`config.mk`:
```
export PLATFORM = ihp-sg13g2
export DESIGN_NAME = fpu_result_packer_flat
export DESIGN_NICKNAME = d
export VERILOG_FILES = /design/src/rtl/fpu_result_packer_if.sv /design/src/rtl/fpu_result_packer.sv /design/src/flat_wrapper.sv
export SDC_FILE = /design/constraint.sdc
export NUM_CORES = 1
export LEC_CHECK = 0
export BUFFER_PORTS_ARGS = -buffer_cell sg13g2_buf_2
export CORE_ASPECT_RATIO = 0.6
export CORE_UTILIZATION = 49
export DETAILED_ROUTE_END_ITERATION = 8
export GPL_TIMING_DRIVEN = 0
export PLACE_DENSITY_LB_ADDON = 0.2
export SLEW_MARGIN = 20
export SYNTH_ARGS = -nofsm -noshare
export SYNTH_HDL_FRONTEND = slang
export SYNTH_SLANG_ARGS = --single-unit
```
`constraint.sdc`:
```
create_clock -name clk -period 10.9 [get_ports clk]
set_input_delay 1.09 -clock clk [delete_from_list [all_inputs] [get_ports clk]]
set_output_delay 1.09 -clock clk [all_outputs]
set_load 0.1 [all_outputs]
```
`src/rtl/fpu_result_packer_if.sv`:
```
// rtl/fpu_result_packer_if.sv - result stream in, HBM single-beat write request out
interface fpu_result_packer_if #(
    parameter int DATA_WIDTH = 32,
    parameter int LINE_WIDTH = 512
);
    logic                  in_valid;
    logic [DATA_WIDTH-1:0] in_result;
    logic                  in_exception;
    logic                  in_ready;
    logic                  flush;
    logic                  hbm_req_valid;
    logic                  hbm_req_ready;
    logic [31:0]           hbm_addr;
    logic                  hbm_wr_en;
    logic [LINE_WIDTH-1:0] hbm_wr_data;

    // Environment side: FPU result producer plus HBM responder
    modport master (
        output in_valid, in_result, in_exception, flush, hbm_req_ready,
        input  in_ready, hbm_req_valid, hbm_addr, hbm_wr_en, hbm_wr_data
    );

    // Packer side
    modport slave (
        input  in_valid, in_result, in_exception, flush, hbm_req_ready,
        output in_ready, hbm_req_valid, hbm_addr, hbm_wr_en, hbm_wr_data
    );
endinterface

```
`src/rtl/fpu_result_packer.sv`:
```
// rtl/fpu_result_packer.sv - packs 32-bit FPU results into 512-bit HBM line writes
module fpu_result_packer #(
    parameter int          DATA_WIDTH  = 32,
    parameter int          LINE_WIDTH  = 512,
    parameter logic [31:0] BASE_ADDR   = 32'h0000_0000,
    parameter int          NUM_LINES   = 256,
    parameter logic [31:0] NAN_PATTERN = 32'h7FC0_0000
) (
    input  logic                clk,
    input  logic                rst,
    fpu_result_packer_if.slave  bus,
    output logic [15:0]         lines_written,
    output logic [15:0]         exc_count,
    output logic                busy
);
    localparam int LANES  = LINE_WIDTH / DATA_WIDTH;
    localparam int LANE_W = (LANES > 1) ? $clog2(LANES) : 1;
    localparam int IDX_W  = (NUM_LINES > 1) ? $clog2(NUM_LINES) : 1;
    localparam logic [31:0]     LINE_BYTES = 32'(LINE_WIDTH / 8);
    localparam logic [LANE_W-1:0] LAST_LANE = LANE_W'(LANES - 1);

    typedef enum logic {FILL, ISSUE} state_t;

    state_t                state;
    logic [LANE_W-1:0]     lane_cnt;
    logic [LINE_WIDTH-1:0] line_q;
    logic [IDX_W-1:0]      line_idx;
    logic                  in_ready_q;
    logic                  req_valid_q;
    logic                  accept;
    logic                  go_issue;
    logic [DATA_WIDTH-1:0] word;

    // Exception words are replaced by a quiet NaN so the line never carries garbage
    always_comb begin
        accept   = bus.in_valid && in_ready_q;
        word     = bus.in_exception ? NAN_PATTERN[DATA_WIDTH-1:0] : bus.in_result;
        go_issue = (accept && (lane_cnt == LAST_LANE)) ||
                   (bus.flush && ((lane_cnt != '0) || accept));
    end

    // Packing FSM; request valid and ready come straight from registers so
    // hbm_req_valid has no combinational path from hbm_req_ready
    always_ff @(posedge clk or posedge rst) begin
        if (rst) begin
            state         <= FILL;
            lane_cnt      <= '0;
            line_q        <= '0;
            line_idx      <= '0;
            lines_written <= '0;
            exc_count     <= '0;
            in_ready_q    <= 1'b1;
            req_valid_q   <= 1'b0;
        end else begin
            case (state)
                FILL: begin
                    if (accept) begin
                        line_q[DATA_WIDTH*lane_cnt +: DATA_WIDTH] <= word;
                        lane_cnt <= lane_cnt + LANE_W'(1);
                        if (bus.in_exception && (exc_count != 16'hFFFF)) begin
                            exc_count <= exc_count + 16'd1;
                        end
                    end
                    if (go_issue) begin
                        state       <= ISSUE;
                        in_ready_q  <= 1'b0;
                        req_valid_q <= 1'b1;
                    end
                end
                ISSUE: begin
                    // flush is deliberately ignored here; the line is already closed
                    if (bus.hbm_req_ready) begin
                        state         <= FILL;
                        line_q        <= '0;
                        lane_cnt      <= '0;
                        line_idx      <= line_idx + IDX_W'(1);
                        lines_written <= lines_written + 16'd1;
                        in_ready_q    <= 1'b1;
                        req_valid_q   <= 1'b0;
                    end
                end
                default: begin
                    state       <= FILL;
                    in_ready_q  <= 1'b1;
                    req_valid_q <= 1'b0;
                end
            endcase
        end
    end

    // Line address and status are pure functions of registered state
    always_comb begin
        bus.in_ready      = in_ready_q;
        bus.hbm_req_valid = req_valid_q;
        bus.hbm_wr_en     = req_valid_q;
        bus.hbm_wr_data   = line_q;
        bus.hbm_addr      = BASE_ADDR + 32'(line_idx) * LINE_BYTES;
        busy              = (lane_cnt != '0) || (state == ISSUE);
    end
endmodule

```
`src/flat_wrapper.sv`:
```
// flat-port wrapper written by rule: the top's interface ports become plain ports
module fpu_result_packer_flat 
#(
    parameter int          DATA_WIDTH  = 32,
    parameter int          LINE_WIDTH  = 512,
    parameter logic [31:0] BASE_ADDR   = 32'h0000_0000,
    parameter int          NUM_LINES   = 256,
    parameter logic [31:0] NAN_PATTERN = 32'h7FC0_0000
)
  (clk, rst, lines_written, exc_count, busy, bus_in_valid, bus_in_result, bus_in_exception, bus_flush, bus_hbm_req_ready, bus_in_ready, bus_hbm_req_valid, bus_hbm_addr, bus_hbm_wr_en, bus_hbm_wr_data);
  fpu_result_packer_if #(.DATA_WIDTH(DATA_WIDTH), .LINE_WIDTH(LINE_WIDTH)) bus_i ();
  input  logic clk;
  input  logic rst;
  output logic [15:0] lines_written;
  output logic [15:0] exc_count;
  output logic busy;
  input wire logic [$bits(bus_i.in_valid)-1:0] bus_in_valid;
  input wire logic [$bits(bus_i.in_result)-1:0] bus_in_result;
  input wire logic [$bits(bus_i.in_exception)-1:0] bus_in_exception;
  input wire logic [$bits(bus_i.flush)-1:0] bus_flush;
  input wire logic [$bits(bus_i.hbm_req_ready)-1:0] bus_hbm_req_ready;
  output wire logic [$bits(bus_i.in_ready)-1:0] bus_in_ready;
  output wire logic [$bits(bus_i.hbm_req_valid)-1:0] bus_hbm_req_valid;
  output wire logic [$bits(bus_i.hbm_addr)-1:0] bus_hbm_addr;
  output wire logic [$bits(bus_i.hbm_wr_en)-1:0] bus_hbm_wr_en;
  output wire logic [$bits(bus_i.hbm_wr_data)-1:0] bus_hbm_wr_data;
  assign bus_i.in_valid = bus_in_valid;
  assign bus_i.in_result = bus_in_result;
  assign bus_i.in_exception = bus_in_exception;
  assign bus_i.flush = bus_flush;
  assign bus_i.hbm_req_ready = bus_hbm_req_ready;
  assign bus_in_ready = bus_i.in_ready;
  assign bus_hbm_req_valid = bus_i.hbm_req_valid;
  assign bus_hbm_addr = bus_i.hbm_addr;
  assign bus_hbm_wr_en = bus_i.hbm_wr_en;
  assign bus_hbm_wr_data = bus_i.hbm_wr_data;
  fpu_result_packer #(.DATA_WIDTH(DATA_WIDTH), .LINE_WIDTH(LINE_WIDTH), .BASE_ADDR(BASE_ADDR), .NUM_LINES(NUM_LINES), .NAN_PATTERN(NAN_PATTERN)) u_core (.clk(clk), .rst(rst), .bus(bus_i), .lines_written(lines_written), .exc_count(exc_count), .busy(busy));
endmodule
```
* Yosys cells after proc, flatten, opt, wreduce, memory -nomap -nowiden
Cells that the tools add are included.
** Cells by class
- $mul :: 0
- Shifts and indexed selects :: 2
- Reductions and logical operators :: 12
- $lt $le $gt $ge :: 0
- Divide/modulo/power cells :: 0
- Bitwise operators :: 1
- Equal/unequal tests :: 5
- Multiplexer cells :: 17
- $add $sub $neg :: 5
** Operators with widths (number)
- $mux W512 :: 2
- $pmux W512 S2 :: 1
- $bwmux W512 :: 1
- $shift A32 B34 Y512 const A :: 1
- $shiftx A32 B34 Y512 :: 1
- $neg A9 Y34 :: 1
- $add A16 B1 Y16 const B :: 2
- $mux W32 :: 1
- $ne A16 B16 Y1 const B :: 1
- $add A8 B1 Y8 const B :: 1
- $mux W4 :: 2
- $pmux W4 S2 :: 1
- $mux W1 :: 6
- $pmux W1 S2 :: 3
- $reduce_and A2 Y1 :: 3
- $add A4 B1 Y4 const B :: 1
- $eq A4 B4 Y1 const B :: 1
- $logic_and A1 B1 Y1 :: 4
- $ne A2 B1 Y1 const B :: 2
- $reduce_bool A4 Y1 :: 1
- $logic_or A1 B1 Y1 :: 3
- $reduce_and A3 Y1 :: 1
- $ne A2 B2 Y1 const B :: 1
- $not A1 Y1 :: 1
** Storage, ports and cells
- Latch bits :: 0
- Memory bits (writable) :: 0
- ROM bits :: 0
- Word-level logic and storage cells :: 50
- Bits in registers :: 559
- Memories :: 0
- Output and inout port bits :: 580
- Input port bits :: 38

* Logic depth before layout (Yosys ltp)
Gate-level depths: netlist (run 1).
- Word-level depth :: 6
- Mapped depth :: 9
- Gate-level depth less buffers :: 4

* Worst setup path after synthesis (run 1)
No wires, ideal clock.
- Path kind :: in2reg
- Start :: input bus_hbm_req_ready
- End :: register u_core.line_q[0], in the netlist u_core.bus.hbm_wr_data[0]
- Path buffers :: 5
- Setup time :: 0.126 ns
- Required time :: 10.774 ns
- Data arrival time :: 1.867 ns
- Cell stages on the path :: 8
- Setup slack :: 8.907 ns
- Cells stage by stage :: buf_4 > and2_1 > buf_4 > buf_2 > nor2_1 > buf_4 > buf_4 > mux2_1
** Between the ends
- Longest elaborated chain between the ends :: 2
** RTL lines
- from (decl) :: line flat_wrapper.sv:21 : input wire logic [$bits(bus_i.hbm_req_ready)-1:0] bus_hbm_req_ready;
- $ne A2 B2 Y1 (no source line)
- $reduce_and A2 Y1 (no source line)
- to (signal, indexed assignment) :: line fpu_result_packer.sv:58 : line_q[DATA_WIDTH*lane_cnt +: DATA_WIDTH] <= word;
- to (decl) :: line fpu_result_packer.sv:26 : logic [LINE_WIDTH-1:0] line_q;
No other way between the ends.
A chain may end at the register's enable or synchronous reset.

* Worst setup path in the final report (run 1)
- Start :: register u_core.lane_cnt[0]
- End :: output busy
** Between the ends
- Longest elaborated chain between the ends :: 2
** RTL lines
- from (decl) :: line fpu_result_packer.sv:25 : logic [LANE_W-1:0] lane_cnt;
- from (signal assigned) :: line fpu_result_packer.sv:59 : lane_cnt <= lane_cnt + LANE_W'(1);
- $reduce_bool A4 Y1 :: line fpu_result_packer.sv:98 : busy = (lane_cnt != '0) || (state == ISSUE);
- $logic_or A1 B1 Y1 :: line fpu_result_packer.sv:98
- to (decl) :: line flat_wrapper.sv:16 : output logic busy;
No other way between the ends.

==> impl_metrics.toml, run 1 <==
[global_routing]
grt_pass1_vias = 21800
grt_start_max_net_pins = 17
grt_pass1_wl_mm = 188
antenna_found_initial = 0
overflow = 0
grt_usage_pct = 14.3

[logic_synthesis]
seq_area_frac_synth_pct = 59.7
yosysTopAreaCellShare_pct = 59.7
avgSynthCellArea_um2 = 19.5
synth_area_leader_cell = "dfrbpq_1"
synth_cell_types = 33
yosysWarnings = 1
syn_area_um2 = 45900
synthesis.instances = 2351
synth.area.top_cells = "dfrbpq_1, mux2_1, o21ai_1"
ys_ff_latch = 559

[layout]
layout_common_cells = "buf_2, dfrbpq_1, buf_1, o21ai_1, nand2_1"
layout_commonest_cell = "buf_2"
syn_to_final_growth_pct = 25.8
nets = 3357
drive_above_1_share_pct = 27.6
antenna-diode-count = 0
finalNonFillerCells = 3328

[sta]
clock-skew-final_ns = 0.00546
layout_min_cycle_time_ns = 2.77
relSlewSlack_pct = 81.1
worst_pin_slew_ns = 0.474
hold_violations = 0
holdWs_ns = 0.275
drv_fanout = 1
final-setup-viol-count = 0
post-route-period-util_pct = 25.4
rsz0062_at_grt = "no"
max_freq_mhz = 362
slew_violations = 0

[power_and_ir_drop]
clkPwrFrac_pct = 29.0
power.density_nw_per_um2 = 116
p_sw_share_pct = 28.5
p_sw_uw = 1910
pwr-share-comb_pct = 25.1
peakVddDrop_mv = 2.12
intPower_uw = 4790
power_leakage_uw = 2.63
power_frac_seq_pct = 45.9

[clocking]
cts_tree = "built"
ctsLongestPathBuffers = 3
htree_levels = 4
cts-root-buf = "buf_16"
clk_latency_ns = 0.32
path_clk_slew_ns = 0.03
postCtsHoldBufs = 0
cts_resized = 0
postCtsSetupBuffers = 0
clkSinkCount = 559
cts_buffers = 87

[critical_path]
cp-startpoint = "u_core.lane_cnt[0]"
worstSetupEndpointType = "output port"
crit_chain = "buf_8 -> buf_8 -> buf_1 -> nor3_1 -> nand2_1 -> buf_4 -> buf_4 -> buf_1 -> buf_2"
critPathRequiredTime_ns = 9.81
cp_slowest_cell = "buf_2"
worstSetupStartpointType = "flop"
cp.arrival_ns = 1.68
path_delay_family = "buffers and inverters"
slowest_delay_ns = 0.23
path_buf_inv = 7
path_max_fanout = 8
path_class = "reg2out"
timing.rr.start = "u_core.state"

[place]
dp_cells = 3230
port_buffers = 591
gp_congestion = 0.551
place_hpwl_mm = 109

[drt]
highest_layer = "Metal5"
wl_metal3_mm = 61.7
drc = 0
route.vias.total = 21200
viasPerCell = 6.36
wl_metal2_mm = 65.7
wl_per_cell_um = 40.0
drt_pass1_iterations = 7
first_iter_violations = 1323
antenna_left = 0
wl_metal4_mm = 5.56
wl_mm = 133

[worst_hold_path]
worstHoldPathType = "reg2reg"
worstHoldStart = "u_core.line_idx[7]"

[floorplan]
row_count = 62
die_w_um = 430
n_tap_cell = 0
pin_count = 618
initial_core_util_pct = 49.6
die_area_um2 = 117000
coreArea_um2 = 92500
fp.dieH_um = 272

[run_status]
status = "complete, but fails checks"
violations = "max-fanout violations"

[job]
maxCapViolCount = 0
## cell usage after synthesis
library cell	n
or3_1	2
buf_2	97
nand2_1	306
nor2b_1	4
and2_1	6
tielo	1
nor2_2	4
nand3b_1	35
inv_1	51
a22oi_1	2
xor2_1	6
or4_1	7
nor3_1	10
nand2b_1	53
dfrbpq_1	559
buf_8	28
nor4_2	7
or2_1	11
nand3_1	172
nand2b_2	1
nor4_1	5
mux2_1	196
buf_4	82
and4_1	2
buf_1	68
a21oi_1	15
a21o_1	2
nand4_1	14
xnor2_1	24
o21ai_1	328
buf_16	11
nor3_2	1
nor2_1	241
## routing by layer
metal   vias to the layer above  global-route usage [%]
Metal5                        -                       0
Metal2                    10300                    33.0
Metal3                      653                    24.0
Metal1                    10100                       -
Metal4                        8                   0.942
## final timing paths
| path | end | slack, ns | cells past startpoint |
|---|---|---|---|
| hold / removal | u_core.line_idx[7] | 0.28 | 1 |
| min in group asynchronous | u_core.lane_cnt[2] | 1.41 | 4 |
| setup / recovery | busy | 8.13 | 9 |
| max in group asynchronous | u_core.bus.hbm_wr_data[343] | 8.64 | 7 |
| setup reg to reg | u_core.bus.hbm_wr_data[219] | 8.49 | 13 |
| hold reg to reg | u_core.line_idx[7] | 0.28 | 1 |
## kinds of logic (layout without fill, tap and decap cells)
kind of cell / count (synthesis) / in the layout / share of synthesized area (%)
AND/OR/NAND/NOR: 881 / 881 / 16.0
flip-flops: 559 / 559 / 59.7
AO/OA/AOI/OAI: 347 / 347 / 6.89
buffers and inverters: 337 / 1291 / 8.72
multiplexers: 196 / 196 / 7.75
XOR/XNOR: 30 / 30 / 0.949
other: 1 / 24 / 0.0158
## sequential cells by signal, summed over array words and instances (netlist names)
register / count
u_core.lane_cnt: 4
u_core.bus.hbm_req_valid: 1
u_core.bus.hbm_wr_data: 512
u_core.lines_written: 16
u_core.exc_count: 16
u_core.state: 1
u_core.line_idx: 8
u_core.bus.in_ready: 1
## per-stage QoR
| step | setup TNS [ns] | power (uW) | util (%) | instance area, um2 | worst slack, ns |
|---|---|---|---|---|---|
| floorplan | 0 | 4370 | - | 46000 | 0.220 |
| CTS | 0 | 6700 | 62.4 | 57700 | 8.07 |
| global route | 0 | 6870 | 62.4 | 57700 | 7.97 |
| global placement | -1658.49 | 4800 | 55.6 | 51400 | -3.30 |
| finish | 0 | 6700 | 62.4 | 57700 | 8.13 |
| detailed placement | 0 | 4780 | 57.7 | 53300 | 7.84 |
## power by group through the flow
stage,Combinational [uW],Clock (uW),Sequential (uW)
floorplan,673,0,3700
detailed placement,1680,0,3100
global placement,1600,0,3210
CTS,1690,1930,3080
finish,1680,1940,3080
global route,1770,2000,3090
## area by class of cell
class	count	area, um2
clock buffers	97	4400
plain buffers	286	3720
repair buffers	856	7280
fillers	4504	34700
clock inverters	1	5.44
flip-flops and latches	559	27400
inverters	51	278
tie cells	24	174
multi-input cells	1454	14500
## worst register-to-register path, stage by stage (launching register included)
cell      delay, ns
dfrbpq_1       0.20
buf_16         0.09
buf_1          0.15
nand2b_2       0.16
buf_8          0.09
buf_16         0.07
buf_1          0.16
nor4_2         0.21
buf_4          0.16
buf_1          0.34
buf_8          0.17
buf_1          0.27
nand2_1        0.15
o21ai_1        0.06
Power figures use the tool's default switching activity.
==> inputs of run 2 (changes only) <==
==> constraint.sdc (replaced) <==
create_clock -name clk -period 2.4 [get_ports clk]
set_input_delay 0.24 -clock clk [delete_from_list [all_inputs] [get_ports clk]]
set_output_delay 0.24 -clock clk [all_outputs]
set_load 0.1 [all_outputs]
==> run 2 against run 1 <==
Compared with the run above:
- the run still ends with max-fanout violations unresolved
- critical path depth up 3
- wire length up 1.7%
- non-clock buffer count down 2
- sequential cell count unchanged
- sequential share of layout area about the same
- global-route usage up 0.21 points
- clock power rose to 4.5 times the previous value
- register-to-register slack worse by 8.3 ns
- hold slack worse by 0.18 ns
- die area unchanged
==> impl_metrics.toml, run 2 (synthesis gave the netlist of run 1 again) <==
[sta]
layout_min_cycle_time_ns = 2.25
clock-skew-final_ns = 0.0111
hold_violations = 0
rsz0062_at_grt = "no"
max_freq_mhz = 444
drv_fanout = 1
worst_pin_slew_ns = 0.474
final-setup-viol-count = 0
finalWorstSetupSlack_ns = 0.147
fin_tns_setup_ns = 0
slew_violations = 0
relSlewSlack_pct = 81.1
post-route-period-util_pct = 93.9

[global_routing]
antenna_found_initial = 1
grt_pass1_wl_mm = 190
grt_usage_pct = 14.5
overflow = 0
grt_start_max_net_pins = 17
grt_pass1_vias = 21800

[layout]
fill_cells = 4511
postLayoutCellArea_um2 = 57700
layout_commonest_cell = "buf_2"
nets = 3355
antenna-diode-count = 0
finalNonFillerCells = 3326
layout_common_cells = "buf_2, dfrbpq_1, buf_1, o21ai_1, nand2_1"
drive_above_1_share_pct = 27.7
largest_reg_flops = 512
syn_to_final_growth_pct = 25.9

[critical_path]
cp.arrival_ns = 2.44
worstSetupStartpointType = "flop"
path_max_fanout = 8
path_class = "reg2reg"
critPathRequiredTime_ns = 2.59
worstSetupEndpointType = "flop"

[clocking]
postCtsSetupBuffers = 0
postCtsHoldBufs = 0
cts_buffers = 87
clkSinkCount = 559
path_clk_slew_ns = 0.03
cts_tree = "built"
clk_latency_ns = 0.32
htree_levels = 4
cts_resized = 1
cts-root-buf = "buf_16"
ctsLongestPathBuffers = 3

[worst_hold_path]
worstHoldPathType = "in2reg"

[drt]
drt_pass1_iterations = 5
route.vias.total = 21300
drc = 0
antenna_left = 0
viasPerCell = 6.41
first_iter_violations = 1326
wl_per_cell_um = 40.7
wl_mm = 135

[floorplan]
pin_count = 618
fp.dieH_um = 272
die_w_um = 430
coreArea_um2 = 92500
initial_core_util_pct = 49.6
row_count = 62
n_tap_cell = 0
die_area_um2 = 117000

[place]
place_hpwl_mm = 110
place_ws_ns = 0.0114
port_buffers = 591
dpl_cell_area_um2 = 53300
gp_congestion = 0.563
dp_cells = 3226

[power_and_ir_drop]
power_leakage_uw = 2.63
power.density_nw_per_um2 = 528
peakVddDrop_mv = 8.79

[run_status]
violations = "max-fanout violations"
status = "complete, but fails checks"

[job]
maxCapViolCount = 0
-- run 2: cell count changes in the layout (fill, tap and decap cells not counted), sizes merged --
cell | before | now
buf | 1239 | 1237
-- run 2: area by class of cell --
| class | count | area (um2) | area share, % |
|---|---|---|---|
| inverters | 51 | 290 | 0.503 |
| tie cells | 24 | 174 | 0.302 |
| clock inverters | 1 | 5.44 | 0.00943 |
| flip-flops and latches | 559 | 27400 | 47.4 |
| multi-input cells | 1454 | 14500 | 25.1 |
| clock buffers | 97 | 4400 | 7.62 |
| repair buffers | 854 | 7270 | 12.6 |
| plain buffers | 286 | 3720 | 6.45 |
-- run 2: worst max-delay path: stages (launching register included) --
cell      delay [ns]
dfrbpq_1        0.20
buf_16          0.09
buf_1           0.15
nand2b_2        0.15
buf_8           0.09
buf_16          0.07
buf_1           0.16
nor4_2          0.20
buf_4           0.14
buf_1           0.29
buf_4           0.21
buf_1           0.23
o21ai_1         0.13
-- run 2: through the flow --
stage	util, %	hold slack [ns]	power, uW
finish	62.4	0.0922	30500
global route	62.4	0.0509	31200
CTS	62.4	0.0365	30500
detailed placement	57.6	0.275	21700
global placement	55.6	0.271	21400
floorplan	-	0.360	19500
-- run 2: path summary, 6_finish.rpt --
kind                                               start                          end  slack (ns)  cells after the start
worst max-delay path                        u_core.state  u_core.bus.hbm_wr_data[337]        0.15                     12
worst min-delay path                   bus_hbm_req_ready                 u_core.state        0.09                      2
worst max register to register              u_core.state  u_core.bus.hbm_wr_data[337]        0.15                     12
worst min register to register  u_core.lines_written[15]     u_core.lines_written[15]        0.28                      1
max in group asynchronous                            rst  u_core.bus.hbm_wr_data[186]        0.76                      8
min in group asynchronous                            rst   u_core.bus.hbm_wr_data[95]        0.57                      4
-- run 2: power breakdown --
group | switching [uW] | internal (uW) | total [uW]
Combinational | 5450 | 2220 | 7670
Clock | 2950 | 5870 | 8820
Sequential | 318 | 13700 | 14000
-- run 2: per-layer routing --
layer | share of wire (%) | wire, um | global-route usage (%) | vias up
Metal1 | - | - | - | 10100
Metal2 | 50 | 67100 | 33.9 | 10500
Metal3 | 46 | 62600 | 24.3 | 686
Metal4 | 4.1 | 5540 | 0.688 | 4
Metal5 | 0.050 | 68 | 0 | -
==> inputs of run 3 (changes only) <==
--- a/config.mk
+++ b/config.mk
@@ -5,10 +5,10 @@
 export SDC_FILE = /design/constraint.sdc
 export NUM_CORES = 1
 export LEC_CHECK = 0
-export BUFFER_PORTS_ARGS = -buffer_cell sg13g2_buf_2
 export CORE_ASPECT_RATIO = 0.6
-export CORE_UTILIZATION = 49
+export CORE_UTILIZATION = 56
 export DETAILED_ROUTE_END_ITERATION = 8
+export DONT_BUFFER_PORTS = 1
 export GPL_TIMING_DRIVEN = 0
 export PLACE_DENSITY_LB_ADDON = 0.2
 export SLEW_MARGIN = 20
==> run 3 against run 2 <==
Compared with the run above:
- the run still ends with max-fanout violations unresolved
- combinational power down 42%
- via count shrank 9.3%
- fmax is 0.58% lower
- critical path type unchanged
- count of clock-buffer cells in the layout did not move
- highest routed layer unchanged
- critical path depth stayed put
==> impl_metrics.toml, run 3 (synthesis gave the netlist of run 1 again) <==
[run_status]
status = "complete, but fails checks"
violations = "max-fanout violations"

[drt]
wl_mm = 125
drc = 0
drt_pass1_iterations = 4
first_iter_violations = 1316
antenna_left = 0
wl_per_cell_um = 45.7
route.vias.total = 19300
viasPerCell = 7.05

[global_routing]
grt_pass1_wl_mm = 176
antenna_found_initial = 0
overflow = 0
grt_pass1_vias = 19300
grt_start_max_net_pins = 17
grt_usage_pct = 15.2

[clocking]
cts_tree = "built"
path_clk_slew_ns = 0.02
ctsLongestPathBuffers = 3
postCtsHoldBufs = 0
cts-root-buf = "buf_16"
postCtsSetupBuffers = 0
clkSinkCount = 559
clk_latency_ns = 0.32
cts_buffers = 87
cts_resized = 0
htree_levels = 4

[power_and_ir_drop]
power_leakage_uw = 2.17
power.density_nw_per_um2 = 570
peakVddDrop_mv = 12.2

[critical_path]
cp.arrival_ns = 2.45
reg2reg_depth = 12
cp-endpoint = "u_core.bus.hbm_wr_data[174]"
worstSetupStartpointType = "flop"
ff2ff_setup_slack_ns = 0.13
worstSetupEndpointType = "flop"
r2r-end = "u_core.bus.hbm_wr_data[174]"
path_class = "reg2reg"
critPathRequiredTime_ns = 2.59
path_max_fanout = 8
timing.rr.start = "u_core.state"
cp-startpoint = "u_core.state"

[place]
port_buffers = 0
gp_congestion = 0.557
place_hpwl_mm = 102

[sta]
relSlewSlack_pct = 77.0
rsz0062_at_grt = "no"
post-route-period-util_pct = 94.4
fin_tns_setup_ns = 0
hold_violations = 0
final-setup-viol-count = 0
holdWs_ns = 0.0965
max_freq_mhz = 441
slew_violations = 0
layout_min_cycle_time_ns = 2.27
worst_pin_slew_ns = 0.577
drv_fanout = 1
clock-skew-final_ns = 0.00907

[layout]
layout_commonest_cell = "dfrbpq_1"
largest_reg_flops = 512
nets = 2768
layout_common_cells = "dfrbpq_1, buf_1, o21ai_1, nand2_1, nor2_1"
fill_cells = 3749
drive_above_1_share_pct = 12.0
antenna-diode-count = 0
syn_to_final_growth_pct = 14.2

[job]
maxCapViolCount = 0

[floorplan]
pin_count = 618
die_w_um = 404
n_tap_cell = 0
row_count = 58
fp.dieH_um = 257
initial_core_util_pct = 56.7
die_area_um2 = 104000
coreArea_um2 = 80900

[worst_hold_path]
worstHoldPathType = "in2reg"
[run 3: per-stage QoR]
stage	instances	area (um2)	total power, uW	util [%]	setup slack (ns)
after floorplan	2374	46000	19500	-	0.728
final	2739	52400	29900	64.7	0.134
after CTS	2739	52400	29800	64.7	0.0918
after global routing	2739	52400	30500	64.7	0.0177
after detailed placement	2641	48000	21200	59.3	0.0840
after global placement	2374	46000	20800	56.9	-0.316
[run 3: worst min-delay path by stage]
stage / to / startpoint / slack, ns / cells after the start
6_report: u_core.state / bus_hbm_req_ready / 0.1 / 2
5_1_grt: u_core.state / bus_hbm_req_ready / 0.05 / 2
2_1_floorplan: u_core.lane_cnt[3] / u_core.lane_cnt[3] / 0.36 / 3
3_5_place_dp: u_core.state / bus_hbm_req_ready / 0.43 / 2
4_1_cts: u_core.state / bus_hbm_req_ready / 0.05 / 2
3_3_place_gp: u_core.lane_cnt[3] / u_core.lane_cnt[3] / 0.37 / 3
[run 3: layout make-up]
class / instances / area, um2 / area share, %
clock buffer: 97 / 4400 / 8.40
timing repair buffer: 267 / 1940 / 3.70
clock inverter: 1 / 5.44 / 0.0104
inverter: 51 / 290 / 0.554
sequential: 559 / 27400 / 52.3
multi-input combinational: 1454 / 14500 / 27.6
tie: 24 / 174 / 0.332
buffer: 286 / 3720 / 7.11
[run 3: where the power goes]
part,internal (uW),switching [uW]
combinational,1830,2610
sequential,13700,2980
clock,5860,2900
total,21400,8490
[run 3: metal layers]
layer | up-vias | part of all wire (%) | global-route usage (%) | wire length (um)
Metal1 | 8986 | - | - | -
Metal3 | 669 | 47 | 25.5 | 58400
Metal5 | - | 0.0016 | 0 | 2
Metal2 | 9664 | 49 | 35.6 | 61500
Metal4 | 2 | 4.3 | 0.783 | 5430
[run 3: critical path: stages, from the launching register on]
cell and delay (ns):
dfrbpq_1 0.20, buf_16 0.09, buf_1 0.14, nand2b_2 0.15, buf_8 0.09, buf_1 0.16, nor4_2 0.23, buf_4 0.17
buf_1 0.28, buf_4 0.21, buf_1 0.21, nand3_1 0.14, o21ai_1 0.07
